==> config.mk <==
export PLATFORM = asap7
export DESIGN_NAME = bypass_ctrl
export DESIGN_NICKNAME = d
export VERILOG_FILES = /design/src/rtl/bypass_ctrl.sv
export SDC_FILE = /design/constraint.sdc
export NUM_CORES = 1
export LEC_CHECK = 0
export BUFFER_PORTS_ARGS = -buffer_cell BUFx4_ASAP7_75t_R
export CORE_MARGIN = 1
export CORE_UTILIZATION = 39
export CORNER = BC
export DETAILED_ROUTE_END_ITERATION = 8
export PLACE_DENSITY = 0.56
export SYNTH_ARGS = -nofsm -noshare
export SYNTH_HDL_FRONTEND = slang
export SYNTH_SLANG_ARGS = --single-unit
==> constraint.sdc <==
# times in ps, capacitances in fF
create_clock -name clk -period 290 [get_ports clk]
set_input_delay 14.5 -clock clk [delete_from_list [all_inputs] [get_ports clk]]
set_output_delay 14.5 -clock clk [all_outputs]
set_load 5 [all_outputs]
==> src/rtl/bypass_ctrl.sv <==
// Operand bypass/stall control: EX/LS/WB in-flight writer table feeding combinational sel/stall.
// Define BYPASS_WB_FORWARD_EN to forward WB results (sel=3); otherwise WB matches stall.
module bypass_ctrl (
  input  logic       clk,
  input  logic       reset,
  input  logic       en,
  input  logic       flush,
  input  logic [4:0] gpr_a,
  input  logic [4:0] gpr_b,
  input  logic [4:0] gpr_c,
  input  logic       read_gpr_a,
  input  logic       read_gpr_b,
  input  logic       read_gpr_c,
  input  logic [4:0] gpr_dest_alu,
  input  logic [4:0] gpr_dest_mem,
  input  logic       write_gpr_dest_alu,
  input  logic       write_gpr_dest_mem,
  output logic [1:0] sel_a,
  output logic [1:0] sel_b,
  output logic [1:0] sel_c,
  output logic       stall
);

  typedef struct packed {
    logic       alu_v;
    logic [4:0] alu_reg;
    logic       mem_v;
    logic [4:0] mem_reg;
  } entry_t;

  entry_t ex_q, ls_q, wb_q;
  entry_t ex_d, ls_d, wb_d;
  logic [2:0] res_a, res_b, res_c;

  // Result is {stall, sel}; youngest entry wins, and mem beats alu within an entry.
  function automatic logic [2:0] lookup(input logic rd, input logic [4:0] r,
                                        input entry_t ex, input entry_t ls, input entry_t wb);
    logic [2:0] res;
    res = 3'b000;
    if (rd) begin
      if (ex.mem_v && ex.mem_reg == r)       res = 3'b100;
      else if (ex.alu_v && ex.alu_reg == r)  res = 3'b001;
      else if (ls.mem_v && ls.mem_reg == r)  res = 3'b100;
      else if (ls.alu_v && ls.alu_reg == r)  res = 3'b010;
      else if ((wb.mem_v && wb.mem_reg == r) || (wb.alu_v && wb.alu_reg == r)) begin
`ifdef BYPASS_WB_FORWARD_EN
        res = 3'b011;
`else
        res = 3'b100;
`endif
      end
    end
    return res;
  endfunction

  always_comb begin
    res_a = lookup(read_gpr_a, gpr_a, ex_q, ls_q, wb_q);
    res_b = lookup(read_gpr_b, gpr_b, ex_q, ls_q, wb_q);
    res_c = lookup(read_gpr_c, gpr_c, ex_q, ls_q, wb_q);
    sel_a = 2'd0;
    sel_b = 2'd0;
    sel_c = 2'd0;
    stall = 1'b0;
    if (!flush) begin
      sel_a = res_a[1:0];
      sel_b = res_b[1:0];
      sel_c = res_c[1:0];
      stall = res_a[2] | res_b[2] | res_c[2];
    end
  end

  // A stalled decode instruction must not enter EX; it is replaced by a bubble.
  always_comb begin
    ex_d = ex_q;
    ls_d = ls_q;
    wb_d = wb_q;
    if (flush) begin
      ex_d = '0;
      ls_d = '0;
      wb_d = '0;
    end else if (en) begin
      wb_d = ls_q;
      ls_d = ex_q;
      if (stall) ex_d = '0;
      else       ex_d = '{alu_v: write_gpr_dest_alu, alu_reg: gpr_dest_alu,
                          mem_v: write_gpr_dest_mem, mem_reg: gpr_dest_mem};
    end
  end

  always_ff @(posedge clk or posedge reset) begin
    if (reset) begin
      ex_q <= '0;
      ls_q <= '0;
      wb_q <= '0;
    end else begin
      ex_q <= ex_d;
      ls_q <= ls_d;
      wb_q <= wb_d;
    end
  end

endmodule

==> asap7_excerpts/config.mk <==
# Excerpt of asap7/config.mk
# The design's config.mk overrides what is set with ?=.
export DONT_USE_CELLS          = *x1p*_ASAP7* *xp*_ASAP7*
export DONT_USE_CELLS          += SDF* ICG*
export IO_PLACER_H             ?= M4
export IO_PLACER_V             ?= M5
export PLACE_DENSITY ?= 0.60
export MIN_ROUTING_LAYER       ?= M2
export MIN_CLK_ROUTING_LAYER   ?= M4
export MAX_ROUTING_LAYER       ?= M7
==> asap7_excerpts/tech.lef <==
# Excerpt of asap7/lef/asap7_tech_1x_201209.lef
LAYER M2
  TYPE ROUTING ;
  DIRECTION HORIZONTAL ;
  WIDTH 0.018 ;
  PITCH 0.045 0.036 ;
END M2
LAYER M3
  TYPE ROUTING ;
  DIRECTION VERTICAL ;
  PITCH 0.036 ;
  WIDTH 0.018 ;
END M3
LAYER M4
  TYPE ROUTING ;
  DIRECTION HORIZONTAL ;
  PITCH 0.048 ;
  WIDTH 0.024 ;
END M4
LAYER M5
  TYPE ROUTING ;
  DIRECTION VERTICAL ;
  PITCH 0.048 ;
  WIDTH 0.024 ;
END M5
LAYER M6
  TYPE ROUTING ;
  DIRECTION HORIZONTAL ;
  PITCH 0.064 ;
  WIDTH 0.032 ;
END M6
LAYER M7
  TYPE ROUTING ;
  DIRECTION VERTICAL ;
  PITCH 0.064 ;
  WIDTH 0.032 ;
  TYPE ROUTING ;
  DIRECTION VERTICAL ;
END M7
# Excerpt of asap7/lef/asap7sc7p5t_28_R_1x_220121a.lef
SITE asap7sc7p5t
  CLASS CORE ;
  SIZE 0.054 BY 0.270 ;
END asap7sc7p5t
==> asap7_excerpts/setRC.tcl <==
# Excerpt of asap7/setRC.tcl
# kohm/um and fF/um, for estimates until the routed wires are extracted.
set_layer_rc -layer M2 -resistance 4.62311E-02 -capacitance 1.84542E-01
set_layer_rc -layer M3 -resistance 3.63251E-02 -capacitance 1.53955E-01
set_layer_rc -layer M4 -resistance 2.03083E-02 -capacitance 1.89434E-01
set_layer_rc -layer M5 -resistance 1.93005E-02 -capacitance 1.71593E-01
set_layer_rc -layer M6 -resistance 1.18619E-02 -capacitance 1.76146E-01
set_layer_rc -layer M7 -resistance 1.25311E-02 -capacitance 1.47030E-01
set_wire_rc -signal -resistance 3.23151E-02 -capacitance 1.73323E-01
set_wire_rc -clock -resistance 5.13971E-02 -capacitance 1.44549E-01
==> asap7_excerpts/cells.lib <==
/* An excerpt, not the whole library; the values are those that the flow read. It holds, for a
   selection of cell families, the type with the most total area after synthesis of run 1. Some
   cells of the worst setup path after synthesis of run 1 are included. Delay tables are given for
   some arcs of that path, cut to the rows and columns near its slews and loads. Of an arc's
   conditions, only those that set its delay on the path are kept. The other tables are samples, cut
   to their first index points. All files have the units and conditions of the first. Other cells,
   attributes and tables are omitted. */
/* asap7/lib/NLDM/asap7sc7p5t_INVBUF_RVT_FF_nldm_220122.lib.gz */
library (asap7sc7p5t_INVBUF_RVT_FF_nldm_211120) {
  delay_model : table_lookup;
  capacitive_load_unit (1,ff);
  leakage_power_unit : "1pW";
  time_unit : "1ps";
  voltage_unit : "1V";
  nom_temperature : 0;
  nom_voltage : 0.77;
  operating_conditions (PVT_0P77V_0C) {
    process : 1;
    temperature : 0;
    voltage : 0.77;
  }
  lu_table_template (delay_template_7x7_x1) {
    variable_1 : input_net_transition;
    variable_2 : total_output_net_capacitance;
  }
  cell (BUFx6f_ASAP7_75t_R) {
    area : 0.1458;
    pin (Y) {
      direction : output;
      function : "A";
      timing () {
        related_pin : "A";
        timing_sense : positive_unate;
        timing_type : combinational;
        cell_fall (delay_template_7x7_x1) {
          index_1 ("10, 20");
          index_2 ("2.88, 5.76, 11.52");
          values ( \
            "13.3651, 14.9841, 17.745", \
            "16.4406, 18.0847, 20.795" \
          );
        }
      }
    }
    pin (A) {
      direction : input;
      capacitance : 1.33316;
      rise_capacitance : 1.33316;
      fall_capacitance : 1.32962;
    }
  }
}
/* asap7/lib/NLDM/asap7sc7p5t_OA_RVT_FF_nldm_211120.lib.gz */
library (asap7sc7p5t_OA_RVT_FF_nldm_211120) {
  lu_table_template (delay_template_7x7_x1) {
    variable_1 : input_net_transition;
    variable_2 : total_output_net_capacitance;
  }
  cell (OA211x2_ASAP7_75t_R) {
    area : 0.11664;
    leakage_power () {
      value : 109.87;
    }
    pin (Y) {
      direction : output;
      function : "(A1 * B * C) + (A2 * B * C)";
      timing () {
        related_pin : "B";
        timing_sense : positive_unate;
        timing_type : combinational;
        when : "(A1 * A2 * C)";
        cell_fall (delay_template_7x7_x1) {
          index_1 ("5, 10, 20");
          index_2 ("1.44, 2.88, 5.76, 11.52");
          values ( \
            "25.5709, 28.4498, 33.0229, 40.6906", \
            "27.1545, 30.0301, 34.6137, 42.2793", \
            "30.2822, 33.1619, 37.7473, 45.4664" \
          );
        }
      }
    }
    pin (A1) {
      direction : input;
      capacitance : 0.541166;
      rise_capacitance : 0.536639;
      fall_capacitance : 0.541166;
    }
    pin (A2) {
      direction : input;
      capacitance : 0.570419;
      rise_capacitance : 0.570067;
      fall_capacitance : 0.570419;
    }
    pin (B) {
      direction : input;
      capacitance : 0.437017;
      rise_capacitance : 0.437017;
      fall_capacitance : 0.430291;
    }
    pin (C) {
      direction : input;
      capacitance : 0.447261;
      rise_capacitance : 0.447261;
      fall_capacitance : 0.439142;
    }
  }
}
/* asap7/lib/NLDM/asap7sc7p5t_SIMPLE_RVT_FF_nldm_211120.lib.gz */
library (asap7sc7p5t_SIMPLE_RVT_FF_nldm_250407) {
  lu_table_template (delay_template_7x7) {
    variable_1 : input_net_transition;
    variable_2 : total_output_net_capacitance;
  }
  power_lut_template (power_template_7x7) {
    variable_1 : input_transition_time;
    variable_2 : total_output_net_capacitance;
  }
  cell (NOR2x1_ASAP7_75t_R) {
    area : 0.08748;
    pin (Y) {
      direction : output;
      function : "(!A * !B)";
      timing () {
        related_pin : "A";
        timing_sense : negative_unate;
        timing_type : combinational;
        cell_rise (delay_template_7x7) {
          index_1 ("5, 10");
          index_2 ("0.72, 1.44");
          values ( \
            "6.86443, 8.7756", \
            "8.09743, 10.0696" \
          );
        }
      }
    }
    pin (A) {
      direction : input;
      capacitance : 1.08944;
      rise_capacitance : 1.05275;
      fall_capacitance : 1.08944;
    }
    pin (B) {
      direction : input;
      capacitance : 1.10419;
      rise_capacitance : 1.10419;
      fall_capacitance : 1.10223;
    }
  }
  cell (OR3x1_ASAP7_75t_R) {
    area : 0.08748;
    pin (Y) {
      direction : output;
      function : "(A) + (B) + (C)";
      timing () {
        related_pin : "B";
        timing_sense : positive_unate;
        timing_type : combinational;
        cell_fall (delay_template_7x7) {
          index_1 ("5, 10, 20");
          index_2 ("0.72, 1.44, 2.88");
          values ( \
            "19.2169, 21.7814, 26.0397", \
            "20.2748, 22.8326, 27.0857", \
            "22.4748, 25.0305, 29.2927" \
          );
        }
      }
    }
    pin (A) {
      direction : input;
      capacitance : 0.653695;
      rise_capacitance : 0.653695;
      fall_capacitance : 0.652467;
    }
    pin (B) {
      direction : input;
      capacitance : 0.613187;
      rise_capacitance : 0.60146;
      fall_capacitance : 0.613187;
    }
    pin (C) {
      direction : input;
      capacitance : 0.646268;
      rise_capacitance : 0.633163;
      fall_capacitance : 0.646268;
    }
  }
  cell (XNOR2x1_ASAP7_75t_R) {
    area : 0.17496;
    pin (Y) {
      direction : output;
      function : "(A * B) + (!A * !B)";
      timing () {
        related_pin : "A";
        timing_sense : positive_unate;
        timing_type : combinational;
        when : "B";
        cell_fall (delay_template_7x7) {
          index_1 ("20, 40");
          index_2 ("0.72, 1.44, 2.88");
          values ( \
            "17.2066, 18.868, 21.9076", \
            "21.1143, 22.8167, 25.9073" \
          );
        }
      }
    }
    pin (A) {
      direction : input;
      capacitance : 1.68122;
      rise_capacitance : 1.63658;
      fall_capacitance : 1.68122;
    }
    pin (B) {
      direction : input;
      capacitance : 1.69924;
      rise_capacitance : 1.68495;
      fall_capacitance : 1.69924;
    }
  }
  cell (XOR2x2_ASAP7_75t_R) {
    area : 0.16038;
    cell_leakage_power : 157.72;
    leakage_power () {
      value : 157.72;
    }
    pin (Y) {
      direction : output;
      function : "(A * !B) + (!A * B)";
      internal_power () {
        related_pin : "B";
        rise_power (power_template_7x7) {
          index_1 ("5, 10");
          index_2 ("1.44, 2.88, 5.76");
          values ( \
            "1.3127, 1.32641, 1.34903", \
            "1.30027, 1.31675, 1.33465" \
          );
        }
      }
    }
    pin (A) {
      direction : input;
      capacitance : 0.995826;
      rise_capacitance : 0.918719;
      fall_capacitance : 0.995826;
    }
    pin (B) {
      direction : input;
      capacitance : 1.08174;
      rise_capacitance : 1.08174;
      fall_capacitance : 1.0752;
    }
  }
}
/* asap7/lib/NLDM/asap7sc7p5t_SEQ_RVT_FF_nldm_220123.lib */
library (asap7sc7p5t_SEQ_RVT_FF_nldm_220123) {
  lu_table_template (delay_template_7x7) {
    variable_1 : input_net_transition;
    variable_2 : total_output_net_capacitance;
  }
  power_lut_template (passive_power_template_7x1) {
    variable_1 : input_transition_time;
  }
  cell (DFFASRHQNx1_ASAP7_75t_R) {
    area : 0.37908;
    leakage_power () {
      value : 190.671;
    }
    pin (QN) {
      direction : output;
      function : "IQN";
      timing () {
        related_pin : "CLK";
        timing_sense : non_unate;
        timing_type : rising_edge;
        cell_fall (delay_template_7x7) {
          index_1 ("5, 10, 20");
          index_2 ("2.88, 5.76");
          values ( \
            "46.7566, 56.3899", \
            "48.2945, 57.9249", \
            "51.0991, 60.73" \
          );
        }
      }
    }
    pin (CLK) {
      direction : input;
      capacitance : 0.503152;
      rise_capacitance : 0.503152;
      fall_capacitance : 0.502958;
      internal_power () {
        when : "(!D * !RESETN * !SETN * !QN)";
        rise_power (passive_power_template_7x1) {
          index_1 ("5, 10");
          values ( \
            "0.3345, 0.32966" \
          );
        }
      }
    }
    pin (D) {
      direction : input;
      capacitance : 0.623429;
      rise_capacitance : 0.623429;
      fall_capacitance : 0.620511;
    }
    pin (RESETN) {
      direction : input;
      capacitance : 0.802909;
      rise_capacitance : 0.802909;
      fall_capacitance : 0.800303;
    }
    pin (SETN) {
      direction : input;
      capacitance : 1.16446;
      rise_capacitance : 1.16211;
      fall_capacitance : 1.16446;
    }
    ff (IQN,IQNN) {
      clear : "!SETN";
      clocked_on : "CLK";
      next_state : "!D";
      preset : "!RESETN";
    }
  }
}
* Cells and area after synthesis of run 1, for the excerpt's cell types
** Instances and area
- DFFASRHQNx1 :: count 36, area 13.647 um^2
- XOR2x2 :: count 38, area 6.094 um^2
- OA211x2 :: count 29, area 3.383 um^2
- XNOR2x1 :: count 4, area 0.700 um^2
- BUFx6f :: count 4, area 0.583 um^2
- OR3x1 :: count 5, area 0.437 um^2
- NOR2x1 :: count 2, area 0.175 um^2
- types not in the excerpt (28) :: count 241, area 22.861 um^2
- total :: count 359, area 47.881 um^2

* Slew, load and delay along the worst setup path after synthesis of run 1
OpenSTA, ideal clock, no wires.
** Launch
- Path kind :: register -> output
- Launch clock arrival :: 0.0 ps
** Arc by arc
- DFFASRHQNx1 :: pins CLK->QN, transitions rise->fall, slew at the input 0.0 ps, load capacitance 5.49 fF, cell delay 53.9 ps
- XNOR2x1 :: pins A->Y, transitions fall->fall, slew at the input 39.2 ps, load capacitance 0.63 fF, cell delay 20.7 ps
- OR4x1 :: pins D->Y, transitions fall->fall, slew at the input 11.3 ps, load capacitance 0.61 fF, cell delay 26.0 ps
- OR3x1 :: pins B->Y, transitions fall->fall, slew at the input 9.4 ps, load capacitance 2.30 fF, cell delay 25.2 ps
- OA211x2 :: pins B->Y, transitions fall->fall, slew at the input 16.5 ps, load capacitance 3.18 fF, cell delay 32.6 ps
- BUFx6f :: pins A->Y, transitions fall->fall, slew at the input 15.6 ps, load capacitance 6.65 fF, cell delay 17.2 ps
- NOR2x1 :: pins A->Y, transitions fall->rise, slew at the input 9.3 ps, load capacitance 0.97 fF, cell delay 8.6 ps
- OA31x2 :: pins A2->Y, transitions rise->rise, slew at the input 11.5 ps, load capacitance 5.00 fF, cell delay 27.3 ps
** At the end point
- Arrival time :: 211.6 ps
- Required time :: 275.5 ps
- Path slack :: 63.9 ps

==> flow_metrics.py, run 1 <==
metrics = {
    "die": {
        "core_region_area_sq_um": 119,
        "placementRows": 40,
        "floorplan.die.height_um": 13.1,
        "start_util_pct": 40.2,
        "die_x_um": 13.1,
        "ios": 41,
        "die_area_sq_um": 171,
    },
    "critical_path": {
        "worstSetupEndpointType": "output pin",
        "path_max_fanout": 4,
        "critical_path_arrival_ps": 266,
        "cp_num_buf_inv": 2,
        "startpoint_type": "register",
        "worstPathRequired_ps": 276,
        "path_class": "register to output pin",
        "startpoint": "ex_q[1]",
        "critical_path.cell_chain": "BUFx3 -> XOR2x2 -> AND5x1 -> OA211x2 -> OA21x2 -> AND2x2 -> OA31x2 -> BUFx4f",
        "cp_delay_by_family_top": "compound AO/OA/AOI/OAI gates",
        "crit_slowest_cell": "DFFASRHQNx1_ASAP7_75t_R",
        "worst_path_largest_cell_delay_ps": 52,
        "crit-reg2reg-launch": "ex_q[1]",
    },
    "run": {
        "timing.max_cap.violations": 0,
    },
    "final_layout": {
        "layout.nets": 457,
        "area_of_all_placed_cells_without_fillers_sq_um": 55.1,
        "layout.cells.non_filler": 504,
        "n_antenna_cell": 0,
        "layout-drive-gt1-share_pct": 44.6,
        "area.growth.synth_to_final_pct": 15.0,
        "layout.filler_cells": 647,
    },
    "outcome": {
        "status": "completed",
    },
    "timing": {
        "post-route-period-util_pct": 96.7,
        "clock-skew-final_ps": 2.16,
        "worst-slew-pin-transition_ps": 144,
        "worst_path_setup_slack_after_routing_ps": 9.61,
        "finalSetupViolCount": 0,
        "period_minus_slack_ps": 280,
        "hold_viol": 0,
        "maxSlewViolCount": 0,
        "rsz0062_at_grt": "no",
        "slew_headroom_pct": 55.0,
        "fin_setup_tns_ps": 0,
        "fmaxAchievable_mhz": 3570,
    },
    "power_and_ir_drop": {
        "p_sw_share_pct": 33.6,
        "power.static_leakage_nw": 32.6,
        "p_clk_share_pct": 27.9,
        "internal_power_w": 0.000307,
        "total_switching_power_w": 0.000156,
        "p_total_w": 0.000463,
        "max-vdd-ir-drop_uv": 3030,
        "power_frac_comb_pct": 37.6,
        "power.share.sequential_pct": 34.5,
        "p_per_area_nw_per_um2": 8410,
    },
    "clock_network": {
        "cts.reportedPaths.clkPinSlew_ps": 16,
        "clk-insertion-delay-late_ps": 42,
        "htree_num_levels": 2,
        "clock_sink_count": 36,
        "cts_buffers": 5,
        "clock_path_buffers": 2,
        "hold_buffers": 0,
        "tritoncts": "built",
        "root_buffer": "BUFx4_ASAP7_75t_R",
    },
    "route": {
        "vias_per_cell": 6.90,
        "dr_total_vias": 3479,
        "dr.first_iter.drc_count": 95,
        "antenna_violating_nets_post_route": 0,
        "final_routed_wirelength_across_all_metal_layers_um": 1150,
        "route.detailed.drc": 0,
        "first_pass_iters": 4,
        "route.detailed.wl_per_inst_um": 2.27,
    },
    "synth": {
        "yosysSeqAreaShare_pct": 28.5,
        "yosys_register_bits": 36,
        "syn-cell-area_sq_um": 47.9,
        "synth_top_area_cell": "DFFASRHQNx1_ASAP7_75t_R",
        "postSynthCellCount": 359,
        "top_area_cell_type_share_of_the_netlist_area_pct": 28.5,
        "ys_dominant_reg_cell": "DFFASRHQNx1_ASAP7_75t_R",
        "yosys-top-cells-area": "DFFASRHQNx1_ASAP7_75t_R, XOR2x2_ASAP7_75t_R, XNOR2x2_ASAP7_75t_R, OA211x2_ASAP7_75t_R, NAND2x1_ASAP7_75t_R",
        "distinct_cell_type_count_after_synthesis": 35,
        "asyncSetResetFlopFracSynth_pct": 100,
        "ys_top_cells_by_count": "INVx1_ASAP7_75t_R, XOR2x2_ASAP7_75t_R, DFFASRHQNx1_ASAP7_75t_R",
        "most_frequent_cell_after_synthesis": "INVx1_ASAP7_75t_R",
        "ys.warnings.count": 1,
        "synthesis.area_per_instance_sq_um": 0.133,
    },
    "global_routing": {
        "number_of_global_route_vias_before_repair": 3140,
        "gr-usage-all-layers_pct": 8.36,
        "overflow": 0,
        "grt_pass1_wl_um": 1740,
        "grt_max_degree": 62,
    },
    "place": {
        "place_congestion": 0.569,
        "dp_hpwl_um": 822,
        "postPlaceCellArea_sq_um": 52.9,
        "place_inst": 481,
        "buffer_ports.inserted": 40,
        "placement.setup.worst_slack_ps": 45.1,
    },
    "worst_hold_path": {
        "hold_class": "input pin to async pin",
    },
}
[kinds of logic after synthesis]
kind of cell / share of synthesized area (%)
compound gates: 22.3
simple gates: 15.7
other cells: 0.0914
buf+inv: 11.2
flops: 28.5
xor+xnor: 22.2
[metrics by stage]
stage                     hold slack [ps]  utilization, %
after detailed placement             52.5            44.5
after floorplan                      25.2               -
after global placement               53.1            44.5
after global routing                 8.12            46.3
final                                5.45            46.3
after CTS                            6.67            45.5
[layout by cell type (no fill, tap or decap), types with 11 or more instances in the layout]
| cell type | count |
|---|---|
| OA21x2_ASAP7_75t_R | 18 |
| XOR2x2_ASAP7_75t_R | 38 |
| TIEHIx1_ASAP7_75t_R | 36 |
| OA211x2_ASAP7_75t_R | 29 |
| XNOR2x2_ASAP7_75t_R | 24 |
| DFFASRHQNx1_ASAP7_75t_R | 36 |
| BUFx3_ASAP7_75t_R | 18 |
| AO32x1_ASAP7_75t_R | 12 |
| INVx1_ASAP7_75t_R | 50 |
| AND3x1_ASAP7_75t_R | 14 |
| AND4x1_ASAP7_75t_R | 11 |
| BUFx4_ASAP7_75t_R | 44 |
| NAND2x1_ASAP7_75t_R | 29 |
[repair_timing]
| action | CTS | global route |
|---|---|---|
| pin swaps | 0 | 4 |
| gates cloned | 0 | 0 |
| setup buffers | 4 | 11 |
| resized for setup | 0 | 1 |
| endpoints found under the hold margin | 0 | 0 |
| setup endpoints to repair | 1 | 1 |
[final cells by class]
class / instances / area, sq um / area share [%]
multi-input cells: 236 / 28.8 / 52.4
flip-flops and latches: 36 / 13.6 / 24.8
repair buffers: 58 / 5.67 / 10.3
well taps: 80 / 2.33 / 4.24
inverters: 50 / 2.19 / 3.97
tie cells: 36 / 1.57 / 2.86
clock buffers: 8 / 0.831 / 1.51
[flip-flops by register name (all words and copies together), names as in the netlist]
register,flops
ex_q,12
ls_q,12
wb_q,12
[worst register-to-register path, stage by stage, from the launching register on]
cell,delay (ps)
DFFASRHQNx1_ASAP7_75t_R,52
BUFx3_ASAP7_75t_R,20
XOR2x2_ASAP7_75t_R,18
AND5x1_ASAP7_75t_R,18
OA211x2_ASAP7_75t_R,32
AO221x1_ASAP7_75t_R,27
BUFx3_ASAP7_75t_R,14
NAND2x1_ASAP7_75t_R,29
AO32x1_ASAP7_75t_R,28
[per-layer routing]
layer / up-vias / wire length [um] / global-route usage, %
M2: 1957 / 454 / 19.2
M5: 0 / 24 / 1.74
M1: 1314 / - / -
M3: 182 / 572 / 17.2
M6: 0 / 0 / 0
M4: 26 / 93 / 2.53
M7: - / 0 / 0
[power by group through the flow]
stage	clock network, W	registers, W	logic, W
6_report	0.000129	0.000160	0.000174
5_1_grt	0.000137	0.000161	0.000181
4_1_cts	0.000130	0.000161	0.000169
3_5_place_dp	0	0.000164	0.000166
3_3_place_gp	0	0.000164	0.000166
2_1_floorplan	0	0.000157	0.000151
[path summary, 6_finish.rpt]
kind / cells after the start / slack [ps] / end
max: 8 / 10 / stall
min: 2 / 5 / ex_q[5]
max reg2reg: 8 / 40 / ex_q[6]
min reg2reg: 2 / 60 / ex_q[0]
max in group asynchronous: 3 / 220 / wb_q[10]
min in group clk: 3 / 13 / ex_q[8]
No activity file was read; power rests on OpenSTA's default activity.
==> inputs of run 2 (changes only) <==
--- a/config.mk
+++ b/config.mk
@@ -7,10 +7,11 @@
 export LEC_CHECK = 0
 export BUFFER_PORTS_ARGS = -buffer_cell BUFx4_ASAP7_75t_R
 export CORE_MARGIN = 1
-export CORE_UTILIZATION = 39
+export CORE_UTILIZATION = 55
 export CORNER = BC
 export DETAILED_ROUTE_END_ITERATION = 8
-export PLACE_DENSITY = 0.56
+export PLACE_DENSITY = 0.74
+export SETUP_SLACK_MARGIN = 20.0
 export SYNTH_ARGS = -nofsm -noshare
 export SYNTH_HDL_FRONTEND = slang
 export SYNTH_SLANG_ARGS = --single-unit
==> flow_metrics.py, run 2 (synthesis gave the netlist of run 1 again) <==
metrics = {
    "global_routing": {
        "grt_pass1_wl_um": 1650,
        "number_of_global_route_vias_before_repair": 3233,
        "overflow": 0,
        "gr-usage-all-layers_pct": 10.6,
        "grt_max_degree": 62,
    },
    "power_and_ir_drop": {
        "total_switching_power_w": 0.000156,
        "max-vdd-ir-drop_uv": 2320,
        "p_clk_share_pct": 24.7,
        "p_total_w": 0.000446,
        "internal_power_w": 0.000291,
        "power.share.sequential_pct": 35.0,
        "p_sw_share_pct": 34.8,
        "power.static_leakage_nw": 33.3,
        "p_per_area_nw_per_um2": 8080,
        "power_frac_comb_pct": 40.3,
    },
    "timing": {
        "rsz0062_at_grt": "yes",
        "period_minus_slack_ps": 272,
        "maxSlewViolCount": 0,
        "worst_path_setup_slack_after_routing_ps": 18.0,
        "slew_headroom_pct": 61.1,
        "finalSetupViolCount": 0,
        "clock-skew-final_ps": 3.10,
        "worst-slew-pin-transition_ps": 124,
        "hold_viol": 0,
        "fin_setup_tns_ps": 0,
        "post-route-period-util_pct": 93.8,
        "fmaxAchievable_mhz": 3680,
    },
    "final_layout": {
        "layout.nets": 464,
        "layout_commonest_cell": "INVx1_ASAP7_75t_R",
        "top_regs": "ex_q (12), ls_q (12), wb_q (12)",
        "layout-drive-gt1-share_pct": 45.7,
        "area.growth.synth_to_final_pct": 15.3,
        "postLayoutCoreUtil_pct": 64.8,
        "mostFrequentLayoutCells": "INVx1_ASAP7_75t_R, XOR2x2_ASAP7_75t_R, BUFx4_ASAP7_75t_R",
        "layout.cells.non_filler": 499,
        "n_antenna_cell": 0,
    },
    "clock_network": {
        "cts_buffers": 5,
        "htree_num_levels": 2,
        "cts.reportedPaths.clkPinSlew_ps": 25,
        "tritoncts": "built",
        "clock_path_buffers": 2,
        "hold_buffers": 0,
        "root_buffer": "BUFx2_ASAP7_75t_R",
        "clock_sink_count": 36,
        "clk-insertion-delay-late_ps": 39,
    },
    "route": {
        "m4_length_um": 128,
        "dr.first_iter.drc_count": 88,
        "route.detailed.wl_per_inst_um": 2.16,
        "final_routed_wirelength_across_all_metal_layers_um": 1080,
        "m2Wirelength_um": 367,
        "dr_total_vias": 3577,
        "vias_per_cell": 7.17,
        "route.detailed.drc": 0,
        "first_pass_iters": 4,
        "m3_length_um": 560,
        "antenna_violating_nets_post_route": 0,
    },
    "critical_path": {
        "worstSetupEndpointType": "output pin",
        "worst_path_largest_cell_delay_ps": 53,
        "r2r-end": "ex_q[9]",
        "path_max_fanout": 3,
        "crit-reg2reg-launch": "ls_q[8]",
        "regToRegSetupSlack_ps": 54,
        "crit_slowest_cell": "DFFASRHQNx1_ASAP7_75t_R",
        "critical_path_arrival_ps": 258,
        "critical_path.cell_chain": "BUFx3 -> XNOR2x2 -> OR4x1 -> OR3x2 -> AND4x1 -> AOI211x1 -> OA31x2 -> BUFx4f",
        "worst_r2r_path_depth": 6,
        "worstPathRequired_ps": 276,
        "startpoint_type": "register",
        "path_class": "register to output pin",
    },
    "worst_hold_path": {
        "hold_class": "input pin to async pin",
    },
    "die": {
        "start_util_pct": 56.2,
        "ios": 41,
        "floorplan.die.height_um": 11.3,
        "placementRows": 34,
        "die_area_sq_um": 128,
        "die_x_um": 11.3,
        "core_region_area_sq_um": 85.3,
    },
    "place": {
        "placement.setup.worst_slack_ps": 44.6,
        "place_congestion": 0.567,
        "dp_hpwl_um": 763,
        "place_inst": 468,
        "buffer_ports.inserted": 40,
    },
    "run": {
        "timing.max_cap.violations": 0,
    },
    "outcome": {
        "status": "completed",
    },
}
## run 2: changes by cell type in the layout (fill, tap and decap cells not counted), sizes merged
| cell | delta |
|---|---|
| BUF | +7 |
## run 2: power by group through the flow
| stage | Sequential [W] | Combinational (W) | Clock [W] |
|---|---|---|---|
| 6_report | 0.000156 | 0.000180 | 0.000110 |
| 5_1_grt | 0.000157 | 0.000186 | 0.000115 |
| 4_1_cts | 0.000156 | 0.000179 | 0.000111 |
| 3_5_place_dp | 0.000164 | 0.000165 | 0 |
| 3_3_place_gp | 0.000163 | 0.000163 | 0 |
| 2_1_floorplan | 0.000157 | 0.000151 | 0 |
## run 2: how the worst max path moves through the flow
| stage | start | to | cells past startpoint |
|---|---|---|---|
| final | ex_q[1] | stall | 8 |
| after global placement | ex_q[1] | stall | 7 |
| after CTS | ex_q[1] | stall | 8 |
| after floorplan | ex_q[1] | stall | 7 |
| after detailed placement | ex_q[1] | stall | 7 |
| after global routing | ex_q[1] | stall | 8 |
## run 2: repair_timing
item / in CTS / in global routing
pin swaps: 3 / 2
setup buffers: 23 / 0
resized for setup: 2 / 1
endpoints found under the setup margin: 1 / 3
gates cloned: 0 / 0
## run 2: layout make-up
| cell class | instances | area (sq um) |
|---|---|---|
| fillers | 488 | 30.0 |
| multi-input cells | 236 | 28.9 |
| flip-flops and latches | 36 | 13.6 |
| repair buffers | 65 | 6.30 |
| inverters | 50 | 2.19 |
| well taps | 68 | 1.98 |
| tie cells | 36 | 1.57 |
| clock buffers | 8 | 0.685 |
## run 2: routing by layer
metal	up-vias	share of wire, %	track usage [%]
M6	0	0	0
M3	243	52	22.5
M2	1981	34	23.7
M7	-	0	0
M5	0	2.2	2.07
M4	26	12	2.86
M1	1327	-	-
## run 2: metrics by stage
step	cell area, sq um	hold slack, ps
2_1_floorplan	49.4	25.2
6_report	55.2	3.86
3_5_place_dp	52.5	50.7
4_1_cts	55.2	5.78
5_1_grt	55.2	5.89
3_3_place_gp	52.5	50.0
## run 2: critical path: cells and delay by family, from the launching register on
| kind | cells | cell delay, ps |
|---|---|---|
| buffers and inverters | 2 | 34 |
| XOR/XNOR | 1 | 24 |
| AO/OA/AOI/OAI | 2 | 38 |
| AND/OR/NAND/NOR | 3 | 67 |
| flip-flops | 1 | 53 |
==> inputs of run 3 (changes only) <==
--- a/config.mk
+++ b/config.mk
@@ -5,6 +5,7 @@
 export SDC_FILE = /design/constraint.sdc
 export NUM_CORES = 1
 export LEC_CHECK = 0
+export ABC_AREA = 1
 export BUFFER_PORTS_ARGS = -buffer_cell BUFx4_ASAP7_75t_R
 export CORE_MARGIN = 1
 export CORE_UTILIZATION = 55
==> flow_metrics.py, run 3 <==
metrics = {
    "clock_network": {
        "clock_sink_count": 36,
        "cts.reportedPaths.clkPinSlew_ps": 24,
        "cts_buffers": 5,
        "tritoncts": "built",
        "htree_num_levels": 2,
        "clk-insertion-delay-late_ps": 40,
        "clock_path_buffers": 2,
        "root_buffer": "BUFx2_ASAP7_75t_R",
    },
    "synth": {
        "postSynthCellCount": 353,
        "ys_dominant_reg_cell": "DFFASRHQNx1_ASAP7_75t_R",
        "synthesis.area_per_instance_sq_um": 0.141,
        "yosys-top-cells-area": "DFFASRHQNx1_ASAP7_75t_R, XOR2x2_ASAP7_75t_R, NAND2x1_ASAP7_75t_R, AO22x1_ASAP7_75t_R, XNOR2x2_ASAP7_75t_R",
        "ys.warnings.count": 1,
        "ys_top_cells_by_count": "XOR2x2_ASAP7_75t_R, NAND2x1_ASAP7_75t_R, INVx1_ASAP7_75t_R",
        "asyncSetResetFlopFracSynth_pct": 100,
        "top_area_cell_type_share_of_the_netlist_area_pct": 27.3,
        "yosys_register_bits": 36,
        "yosysSeqAreaShare_pct": 27.3,
        "distinct_cell_type_count_after_synthesis": 28,
        "synth_top_area_cell": "DFFASRHQNx1_ASAP7_75t_R",
        "most_frequent_cell_after_synthesis": "XOR2x2_ASAP7_75t_R",
        "syn-cell-area_sq_um": 49.9,
    },
    "route": {
        "dr_total_vias": 3082,
        "m3_length_um": 477,
        "antenna_violating_nets_post_route": 0,
        "final_routed_wirelength_across_all_metal_layers_um": 947,
        "route.detailed.wl_per_inst_um": 1.92,
        "vias_per_cell": 6.24,
        "dr.first_iter.drc_count": 46,
        "m4_length_um": 96,
        "route.detailed.drc": 0,
        "m2Wirelength_um": 353,
        "first_pass_iters": 3,
    },
    "outcome": {
        "status": "completed",
    },
    "die": {
        "start_util_pct": 57.6,
        "placementRows": 34,
        "die_x_um": 11.5,
        "core_region_area_sq_um": 86.8,
        "die_area_sq_um": 133,
        "ios": 41,
        "floorplan.die.height_um": 11.5,
    },
    "final_layout": {
        "postLayoutCoreUtil_pct": 65.4,
        "layout-drive-gt1-share_pct": 35.0,
        "n_antenna_cell": 0,
        "layout.filler_cells": 474,
        "mostFrequentLayoutCells": "XOR2x2_ASAP7_75t_R, NAND2x1_ASAP7_75t_R, INVx1_ASAP7_75t_R",
        "layout.nets": 459,
        "top_regs": "ex_q (12), ls_q (12), wb_q (12)",
        "layout.cells.non_filler": 494,
        "area.growth.synth_to_final_pct": 13.5,
        "layout_commonest_cell": "XOR2x2_ASAP7_75t_R",
    },
    "power_and_ir_drop": {
        "power.share.sequential_pct": 32.8,
        "power_frac_comb_pct": 37.7,
        "power.static_leakage_nw": 32.5,
        "total_switching_power_w": 0.000147,
        "p_per_area_nw_per_um2": 7030,
        "internal_power_w": 0.000252,
        "max-vdd-ir-drop_uv": 2550,
        "p_clk_share_pct": 29.4,
        "p_sw_share_pct": 36.8,
    },
    "place": {
        "placement.setup.worst_slack_ps": 55.4,
        "place_inst": 473,
        "place_congestion": 0.605,
        "dp_hpwl_um": 742,
        "buffer_ports.inserted": 40,
    },
    "critical_path": {
        "worstSetupEndpointType": "output pin",
        "worstPathRequired_ps": 276,
        "startpoint": "ex_q[0]",
        "path_class": "register to output pin",
        "critical_path_arrival_ps": 241,
        "crit-reg2reg-launch": "ex_q[0]",
        "startpoint_type": "register",
        "path_max_fanout": 4,
    },
    "timing": {
        "slew_headroom_pct": 41.7,
        "worst_path_setup_slack_after_routing_ps": 34.9,
        "fin_setup_tns_ps": 0,
        "worst-slew-pin-transition_ps": 187,
        "fmaxAchievable_mhz": 3920,
        "hold_viol": 0,
        "hold_slack_ps": 2.66,
        "clock-skew-final_ps": 4.75,
        "post-route-period-util_pct": 88.0,
        "period_minus_slack_ps": 255,
        "finalSetupViolCount": 0,
        "maxSlewViolCount": 0,
        "rsz0062_at_grt": "no",
    },
    "worst_hold_path": {
        "hold_class": "input pin to register",
        "worst_hold_startpoint": "en",
    },
    "global_routing": {
        "gr-usage-all-layers_pct": 9.06,
        "overflow": 0,
        "grt_pass1_wl_um": 1500,
        "grt_max_degree": 37,
        "number_of_global_route_vias_before_repair": 2923,
    },
    "run": {
        "timing.max_cap.violations": 0,
    },
}
run 3: cell types whose count changed in the layout (fill, tap and decap cells not counted), sizes merged, moves of 12 or more:
cell	previous run	this run
AO32	12	0
XNOR2	28	16
OA211	29	0
AO22	2	23
BUF	73	61
NOR2	2	20
NAND2	29	53
OA21	18	0
XOR2	38	65
OAI21	0	17
run 3: layer usage:
| layer | global-route usage [%] | share of wire [%] | up-vias |
|---|---|---|---|
| M5 | 1.76 | 2.0 | 0 |
| M7 | 0 | 0 | - |
| M2 | 20.9 | 37 | 1705 |
| M3 | 18.9 | 50 | 156 |
| M1 | - | - | 1201 |
| M6 | 0 | 0 | 0 |
| M4 | 2.48 | 10 | 20 |
run 3: layout make-up:
class | instances | area (sq um) | share of cell area (%)
Timing Repair Buffer | 54 | 5.13 | 9.05
Sequential cell | 36 | 13.6 | 24.1
Clock buffer | 7 | 0.671 | 1.18
Tie cell | 36 | 1.57 | 2.78
Inverter | 44 | 1.92 | 3.39
Tap cell | 68 | 1.98 | 3.50
Multi-Input combinational cell | 248 | 31.7 | 55.9
Clock inverter | 1 | 0.0729 | 0.129
run 3: timing repair:
| item | in CTS | in global routing |
|---|---|---|
| endpoints found under the hold margin | 12 | 0 |
| endpoints found under the setup margin | 1 | 0 |
| setup buffers | 1 | 0 |
| hold buffers | 12 | 0 |
| gates resized for setup | 0 | 0 |
run 3: power groups by stage:
stage	clock network (W)	logic, W	registers, W
final	0.000117	0.000150	0.000131
after global routing	0.000124	0.000156	0.000132
after CTS	0.000118	0.000151	0.000131
after detailed placement	0	0.000147	0.000135
after global placement	0	0.000146	0.000134
after floorplan	0	0.000130	0.000133
run 3: critical path, cell delays in order (launching register included):
cell	delay (ps)
DFFASRHQNx1_ASAP7_75t_R	57
XOR2x1_ASAP7_75t_R	24
NAND3x1_ASAP7_75t_R	17
NOR2x2_ASAP7_75t_R	18
NOR3x1_ASAP7_75t_R	15
NOR2x1_ASAP7_75t_R	10
NAND2x1_ASAP7_75t_R	13
NAND2x2_ASAP7_75t_R	8
AND2x2_ASAP7_75t_R	16
BUFx4_ASAP7_75t_R	21
run 3: worst paths after layout:
kind	slack [ps]	cells after the start	end
hold / removal	3	3	wb_q[10]
setup reg to reg	73	9	ex_q[8]
hold reg to reg	58	2	wb_q[5]
setup / recovery	35	9	stall
min in group asynchronous	4	3	ex_q[9]
max in group asynchronous	266	3	wb_q[3]
run 3: cell families after synthesis:
| family | after synthesis | synth area share, % |
|---|---|---|
| XOR/XNOR | 81 | 26.3 |
| flip-flops | 36 | 27.3 |
| other | 1 | 0.0876 |
| buffers and inverters | 68 | 9.11 |
| AND/OR/NAND/NOR | 116 | 24.5 |
| AO/OA/AOI/OAI | 51 | 12.7 |
run 3: metrics by stage:
step	total power [W]	area (sq um)
after floorplan	0.000262	51.5
after global placement	0.000280	55.0
after detailed placement	0.000282	55.0
after CTS	0.000400	56.7
after global routing	0.000412	56.7
final	0.000398	56.7
